## src/rtl/dpram_ctrl.sv

```systemverilog
// Command/response controller in front of a 16-word registered-read dual-port RAM.
// Fills the RAM with INIT_VAL after reset, then serves single-beat writes and reads.
module dpram_ctrl #(
    parameter logic [7:0] INIT_VAL = 8'h00
) (
    input  logic        clk,
    input  logic        rst,
    input  logic        cmd_valid,
    output logic        cmd_ready,
    input  logic        cmd_we,
    input  logic [3:0]  cmd_addr,
    input  logic [7:0]  cmd_wdata,
    output logic        rsp_valid,
    input  logic        rsp_ready,
    output logic [7:0]  rsp_data,
    output logic [3:0]  rsp_addr,
    output logic        mem_enb,
    output logic        mem_wr,
    output logic        mem_rd,
    output logic [15:0] mem_w_addr,
    output logic [15:0] mem_r_addr,
    output logic [7:0]  mem_w_data,
    input  logic [7:0]  mem_r_data,
    output logic        init_done,
    output logic [15:0] wr_cnt,
    output logic [15:0] rd_cnt
);

    typedef enum logic [1:0] {
        INIT,
        RUN,
        RD_WAIT
    } state_t;

    state_t     state;
    state_t     state_nxt;
    logic [3:0] init_ptr;
    logic [3:0] w_addr;
    logic [3:0] r_addr;
    logic       init_last;
    logic       wr_acc;
    logic       rd_acc;
    logic       rsp_hs;
    logic       cap_pend;

    assign init_last  = (init_ptr == 4'hF);
    assign mem_w_addr = {12'h000, w_addr};
    assign mem_r_addr = {12'h000, r_addr};

    always_ff @(posedge clk or negedge rst) begin
        if (!rst) state <= INIT;
        else      state <= state_nxt;
    end

    always_comb begin
        state_nxt = state;
        cmd_ready = 1'b0;
        wr_acc    = 1'b0;
        rd_acc    = 1'b0;
        rsp_hs    = 1'b0;
        case (state)
            INIT: begin
                if (init_last) state_nxt = RUN;
            end
            RUN: begin
                cmd_ready = 1'b1;
                wr_acc    = cmd_valid & cmd_we;
                rd_acc    = cmd_valid & ~cmd_we;
                if (rd_acc) state_nxt = RD_WAIT;
            end
            RD_WAIT: begin
                rsp_hs = rsp_valid & rsp_ready;
                if (rsp_hs) state_nxt = RUN;
            end
            default: state_nxt = INIT;
        endcase
    end

    always_ff @(posedge clk or negedge rst) begin
        if (!rst) begin
            init_ptr   <= '0;
            init_done  <= 1'b0;
            mem_enb    <= 1'b0;
            mem_wr     <= 1'b0;
            mem_rd     <= 1'b0;
            w_addr     <= '0;
            r_addr     <= '0;
            mem_w_data <= '0;
            cap_pend   <= 1'b0;
            rsp_valid  <= 1'b0;
            rsp_data   <= '0;
            rsp_addr   <= '0;
            wr_cnt     <= '0;
            rd_cnt     <= '0;
        end else begin
            mem_enb  <= 1'b0;
            mem_wr   <= 1'b0;
            mem_rd   <= 1'b0;
            // mem_rd was high last cycle, so the RAM has just registered the read word
            cap_pend <= mem_rd;

            if (state == INIT) begin
                mem_enb    <= 1'b1;
                mem_wr     <= 1'b1;
                w_addr     <= init_ptr;
                mem_w_data <= INIT_VAL;
                init_ptr   <= init_ptr + 4'd1;
                if (init_last) init_done <= 1'b1;
            end

            if (wr_acc) begin
                mem_enb    <= 1'b1;
                mem_wr     <= 1'b1;
                w_addr     <= cmd_addr;
                mem_w_data <= cmd_wdata;
                wr_cnt     <= wr_cnt + 16'd1;
            end

            if (rd_acc) begin
                mem_enb  <= 1'b1;
                mem_rd   <= 1'b1;
                r_addr   <= cmd_addr;
                rsp_addr <= cmd_addr;
                rd_cnt   <= rd_cnt + 16'd1;
            end

            if (cap_pend) begin
                rsp_data  <= mem_r_data;
                rsp_valid <= 1'b1;
            end else if (rsp_hs) begin
                rsp_valid <= 1'b0;
            end
        end
    end

endmodule
```

## config.mk

```make
export PLATFORM = ihp-sg13g2
export DESIGN_NAME = dpram_ctrl
export DESIGN_NICKNAME = d
export VERILOG_FILES = /design/src/rtl/dpram_ctrl.sv
export SDC_FILE = /design/constraint.sdc
export NUM_CORES = 1
export LEC_CHECK = 0
export BUFFER_PORTS_ARGS = -buffer_cell sg13g2_buf_1
export CAP_MARGIN = 20
export CORE_UTILIZATION = 40
export CTS_CLUSTER_DIAMETER = 200
export DETAILED_ROUTE_END_ITERATION = 7
export PLACE_DENSITY = 0.69
export SLEW_MARGIN = 30
export SYNTH_ARGS = -nofsm -noshare
export SYNTH_HDL_FRONTEND = slang
export SYNTH_SLANG_ARGS = --single-unit
```

## constraint.sdc

```tcl
create_clock -name clk -period 0.93 [get_ports clk]
set_input_delay 0.1395 -clock clk [delete_from_list [all_inputs] [get_ports clk]]
set_output_delay 0.1395 -clock clk [all_outputs]
set_load 0.02 [all_outputs]
```

==> qor.csv, run 1 <==
metric,value,unit
status,"finished, violations left",
failing checks,"max-fanout violations, negative setup slack",
drt wl/cell,24.5,um
RSZ-0062 raised after global routing,yes,
synthesized instance count,277,
final net count,486,
Worst Tran Pin Value,244,ps
DRT iter0 DRCs,104,
wire length on Metal4,130,um
CP Capture Type,flop,
RR Startpoint,state[0]$_DFFE_PN0P_,
sequential cell area fraction in the yosys report,0.608,
diode count,0,
WS Path Type,reg2reg,
dpl hpwl,8630,um
global-route congestion overflow total,0,
Min-Delay Endpoint,rsp_data[1]$_DFFE_PN0P_,
CTS buffer count,17,
"Primary FF master, synth",dfrbpq_1,
reg2reg end,wr_cnt[3]$_DFFE_PN0P_,
TritonRoute pass-1 iters,4,
Syn Area/Cell,19.8,sq um
pre-CTS setup slack,-119,ps
gr usage total,0.0681,
sequential standard cell area,3350,sq um
vias per inst,5.14,
wl on Metal2,6520,um
yosys warns,1,
f_max,0.976,GHz
PwrDens,1180,nW/um^2
Detail Route Antenna Nets,0,
Initial Util,0.414,
root buf cell,buf_4,
overall power,0.00954,W
Max Root-Sink Buffers,2,
H-tree depth,4,
Post-Route WL,11600,um
multi-input logic area,1950,sq um
Final Critical Period,1020,ps
Rel. slew slack,0.903,
Worst Hold Class,in2reg,
final setup fails,41,
"Slew Viols, Final",0,
WHS Path Cells,2,
post-synth cell types,32,
endpoints failing hold,0,
filler instances,673,
maximum VDD drop,0.0221,V
number of max-cap violations,0,
max-fanout violation count,1,
"most common cell after layout, fill and taps aside",buf_1,
share of post-route cells with drive strength above 1,0.247,
global-route wire length before repair,17800,um
worst-path fanout max,7,
largest net degree at the start of global routing,17,
Die ar.,23100,sq um
clk slew on worst S/H paths,30,ps
initial antenna violation count,0,
dpl cell area,6780,sq um
Worst EP arrival,1240,ps
drt drc,0,
routability cong.,0.523,
vias in the first global route,2629,
Seq cells post-synth,68,
"Req. time, crit path",1140,ps
Detail Route Metal3 WL,4960,um
worst r2r path cells,6,
R2R Setup Slk,-90,ps
CP startpoint kind,flop,
"commonest non-fill, non-tap cells in the layout","110 x buf_1, 59 x dfrbpq_1, 34 x buf_8",
"Worst Setup Slack, final",-94.5,ps
I/O Pins,115,
hold path start,mem_r_data[1],
Skew-Pair Late Insertion Delay,330,ps
CTS tree,done,
skew final,3.50,ps
post-route cell area,8070,sq um
Die H,152,um
Die Span X,152,um
# port buffers,90,
Post-Syn Area,5480,sq um
clk sink count,68,
Well Taps,0,
Rows,30,
leakage power,388,nW
Syn-to-layout area delta,47.4,%
core area,13200,sq um
vias,2434,
fin crit share,1.10,
[metrics by stage]
step            util  setup TNS, ps  hold slack (ps)  std cells
2_1_floorplan      -          -1500              235        300
3_3_place_gp   0.512           -662              210        418
3_5_place_dp   0.512          -1460              209        418
4_1_cts        0.581          -1270             4.66        469
5_1_grt        0.610          -4650             1.27        474
6_report       0.610          -1820             21.8        474
[critical path, cell delays in order, from the launching register on]
cell,delay (ps)
dfrbpq_2,180
nor2b_2,170
buf_1,100
nand4_1,170
buf_1,130
buf_1,70
xnor2_1,80
[power by group]
part,internal [W],total [W],switching (W)
combinational,0.000982,0.00216,0.00117
sequential,0.00488,0.00517,0.000281
clock,0.00137,0.00222,0.000852
total,0.00724,0.00954,0.00231
[synthesized netlist by cell type, types with 2 or more instances]
library cell | n | area share
nor2_1 | 6 | 0.0079
nand2_1 | 28 | 0.037
buf_2 | 4 | 0.0066
buf_1 | 32 | 0.042
a21o_1 | 2 | 0.0046
inv_1 | 10 | 0.0099
mux2_1 | 13 | 0.043
nand4_1 | 12 | 0.024
nor4_1 | 6 | 0.012
a21oi_1 | 4 | 0.0066
nand2b_1 | 2 | 0.0033
dfrbpq_1 | 68 | 0.61
and2_1 | 11 | 0.018
nand3_1 | 8 | 0.013
xnor2_1 | 24 | 0.064
xor2_1 | 12 | 0.032
nor3_1 | 7 | 0.012
o21ai_1 | 14 | 0.023
[state kept, by name, summed over array words and instances, names as in the netlist]
signal / cells
cap_pend: 1
init_done: 1
init_ptr: 4
mem_enb: 1
mem_rd: 1
mem_w_data: 8
mem_wr: 1
r_addr: 4
rd_cnt: 16
rsp_data: 8
rsp_valid: 1
state: 2
w_addr: 4
wr_cnt: 16
[layout make-up]
cell class / count / share of cell area
multi-input cells: 159 / 0.241
tie cells: 24 / 0.0216
inverters: 11 / 0.00809
flip-flops and latches: 68 / 0.415
clock inverters: 12 / 0.00809
clock buffers: 20 / 0.0512
repair buffers: 180 / 0.255
[layer usage]
metal	track usage	vias to the layer above	part of all wire
Metal5	0	-	0
Metal4	0	0	0.011
Metal3	0.109	19	0.43
Metal2	0.170	1098	0.56
Metal1	-	1317	-
[worst max-delay path by stage]
stage,start,cells past startpoint,end,slack (ps)
2_1_floorplan,state[0]$_DFFE_PN0P_,4,rd_cnt[14]$_DFFE_PN0P_,-130
3_3_place_gp,cmd_valid,6,rd_cnt[12]$_DFFE_PN0P_,-60
3_5_place_dp,cmd_valid,6,rd_cnt[6]$_DFFE_PN0P_,-120
4_1_cts,state[0]$_DFFE_PN0P_,3,cmd_ready,-120
5_1_grt,state[0]$_DFFE_PN0P_,3,cmd_ready,-160
6_report,state[0]$_DFFE_PN0P_,6,wr_cnt[3]$_DFFE_PN0P_,-90
[kinds of logic (layout without fill, tap and decap cells)]
logic type      count (synthesis)  count (layout)  share of synthesized area
simple gates                   89              89                      0.148
other cells                     1              24                    0.00132
flops                          68              68                      0.608
buf+inv                        49             223                     0.0672
compound gates                 21              21                     0.0364
mux                            13              13                     0.0431
xor+xnor                       36              36                     0.0954
[timing repair]
action                                  4_1_cts  5_1_grt
endpoints found under the setup margin       44       66
resized for setup                            24       51
setup buffers                                 2        5
pin swaps                                     1       15
hold buffers                                 17        1
hold endpoints to repair                     18        1
(Power assumes the default switching activity.)
==> run 2, diff against run 1 <==
--- a/config.mk
+++ b/config.mk
@@ -7,10 +7,12 @@
 export LEC_CHECK = 0
 export BUFFER_PORTS_ARGS = -buffer_cell sg13g2_buf_1
 export CAP_MARGIN = 20
+export CORE_MARGIN = 20
 export CORE_UTILIZATION = 40
 export CTS_CLUSTER_DIAMETER = 200
 export DETAILED_ROUTE_END_ITERATION = 7
 export PLACE_DENSITY = 0.69
+export REMOVE_ABC_BUFFERS = 1
 export SLEW_MARGIN = 30
 export SYNTH_ARGS = -nofsm -noshare
 export SYNTH_HDL_FRONTEND = slang
==> run 2 against run 1 <==
Effect of this change: power fell by 0.42%; via count shrank 0.66%; combinational power up 3%; cell area is 1.9% lower; largest cell class unchanged; register-to-register slack gained 40 ps; worst setup slack better by 17 ps; first-iteration DRC count shrank 11%; die area rose by 6.7%; critical path depth decreased by 3; hold slack improved by 5.1 ps; the flow still finishes with violations (max-fanout violations, negative setup slack); routed wire length did not move; non-clock buffer count up 6.
==> qor.csv, run 2 (same netlist as run 1, synthesis figures left out) <==
metric,value,unit,change
status,"finished, violations left",,
failing checks,"max-fanout violations, negative setup slack",,
dpl cell area,6620,sq um,-2.4%
clk slew on worst S/H paths,30,ps,about the same
CTS buffer count,17,,unchanged
CTS tree,done,,
H-tree depth,4,,unchanged
RSZ-0062 raised after global routing,yes,,
root buf cell,buf_4,,
reg2reg end,wr_cnt[9]$_DFFE_PN0P_,,
hold path start,mem_r_data[5],,
number of max-cap violations,0,,unchanged
"Req. time, crit path",790,ps,-350 ps
Worst Hold Class,in2reg,,
hold slack,26.9,ps,+5.11 ps
global-route congestion overflow total,0,,unchanged
# port buffers,90,,unchanged
Buf/Inv on CP,2,,-1
core area,13200,sq um,unchanged
fin crit share,1.08,,-0.0187
routability cong.,0.527,,+0.80%
"Worst Setup Slack, final",-77.1,ps,+17.4 ps
vias,2418,,-0.66%
WS Path Type,reg2out,,
post-route cell area,7920,sq um,-1.9%
I/O Pins,115,,unchanged
gr usage total,0.0654,,-0.00269
filler instances,662,,-1.6%
dpl hpwl,8620,um,-0.12%
final setup fails,18,,-56%
largest net degree at the start of global routing,17,,unchanged
endpoints failing hold,0,,unchanged
Skew-Pair Late Insertion Delay,330,ps,about the same
Max Root-Sink Buffers,2,,unchanged
R2R Setup Slk,-50,ps,+40 ps
drt wl/cell,24.4,um,-0.63%
diode count,0,,unchanged
DRT iter0 DRCs,93,,-11%
worst-path fanout max,7,,unchanged
vias in the first global route,2585,,-1.7%
CP startpoint kind,flop,,
Initial Util,0.414,,unchanged
biggest regs,"rd_cnt x16, wr_cnt x16",,
Die ar.,24700,sq um,+6.7%
TritonRoute pass-1 iters,4,,unchanged
clk sink count,68,,unchanged
drt drc,0,,unchanged
global-route wire length before repair,17400,um,-2.3%
PwrDens,1200,nW/um^2,+1.5%
Post-Route WL,11600,um,unchanged
maximum VDD drop,0.00991,V,-55%
f_max,0.993,GHz,+1.7%
share of post-route cells with drive strength above 1,0.222,,-0.0246
Slowest Stage Delay on Critical Path,180,ps,about the same
vias per inst,5.07,,-1.3%
RR Startpoint,state[0]$_DFFE_PN0P_,,
CP cell instances,"nor2b_2, buf_2, buf_8",,
Well Taps,0,,unchanged
"most common cell after layout, fill and taps aside",buf_1,,
"CP delay by family, top",buffers and inverters,,
worst r2r path cells,6,,unchanged
Die Span X,157,um,+3.3%
WHS Path Cells,2,,unchanged
final net count,492,,+1.2%
Rel. slew slack,0.911,,+0.00834
CP Capture Type,output pin,,
Final Critical Period,1010,ps,-17.4 ps
initial antenna violation count,0,,unchanged
skew final,2.92,ps,-0.577 ps
Detail Route Antenna Nets,0,,unchanged
Syn-to-layout area delta,44.5,%,
"Slew Viols, Final",0,,unchanged
Die H,157,um,+3.3%
Min-Delay Endpoint,rsp_data[5]$_DFFE_PN0P_,,
CP max-delay cell,dfrbpq_1,,
Worst EP arrival,870,ps,-370 ps
max-fanout violation count,1,,unchanged
leakage power,397,nW,+2.3%
"commonest non-fill, non-tap cells in the layout","121 x buf_1, 62 x dfrbpq_1, 30 x buf_8",,
Worst Tran Pin Value,223,ps,-20.9 ps
Rows,30,,unchanged
run 2: worst max-delay path by stage:
stage                                     from                     to  slack, ps  depth (start not counted)
final                     state[0]$_DFFE_PN0P_              cmd_ready        -80                          3
after global routing      state[0]$_DFFE_PN0P_              cmd_ready       -140                          3
after detailed placement             cmd_valid  r_addr[1]$_DFFE_PN0P_       -110                          6
after CTS                 state[0]$_DFFE_PN0P_              cmd_ready       -100                          3
after global placement               cmd_valid  r_addr[0]$_DFFE_PN0P_        -70                          6
after floorplan           state[0]$_DFFE_PN0P_  wr_cnt[4]$_DFFE_PN0P_       -310                          4
run 2: area by class of cell:
class	count	area, sq um	share of cell area
Tie cell	24	174	0.0220
Clock buffer	17	392	0.0495
Multi-Input combinational cell	159	1950	0.246
Sequential cell	68	3340	0.422
Timing Repair Buffer	186	1930	0.244
Inverter	11	65.3	0.00825
Clock inverter	12	65.3	0.00825
run 2: timing repair:
item                                   CTS  global route
setup endpoints to repair               44            59
setup buffers                           11             8
pin swaps                               10            21
endpoints found under the hold margin   17             1
gates resized for setup                 38            41
hold buffers                            17             1
run 2: per-stage QoR:
| step | setup slack, ps | total power [W] | setup TNS (ps) | utilization | cells |
|---|---|---|---|---|---|
| 2_1_floorplan | -311 | 0.00621 | -6840 | - | 262 |
| 3_3_place_gp | -72.8 | 0.00708 | -1210 | 0.500 | 415 |
| 3_5_place_dp | -112 | 0.00712 | -2240 | 0.500 | 415 |
| 4_1_cts | -96.2 | 0.00947 | -514 | 0.577 | 470 |
| 5_1_grt | -145 | 0.00993 | -2310 | 0.598 | 477 |
| 6_report | -77.1 | 0.00950 | -546 | 0.598 | 477 |
run 2: power breakdown:
part           switching, W  total (W)  internal (W)
Clock              0.000815    0.00215       0.00133
Combinational       0.00119    0.00223       0.00103
Sequential         0.000251    0.00513       0.00488
Total               0.00226    0.00950       0.00724
run 2: metal layers:
metal	track usage	routed length (um)
Metal3	0.0986	4890
Metal4	0	155
Metal2	0.172	6570
Metal5	0	0
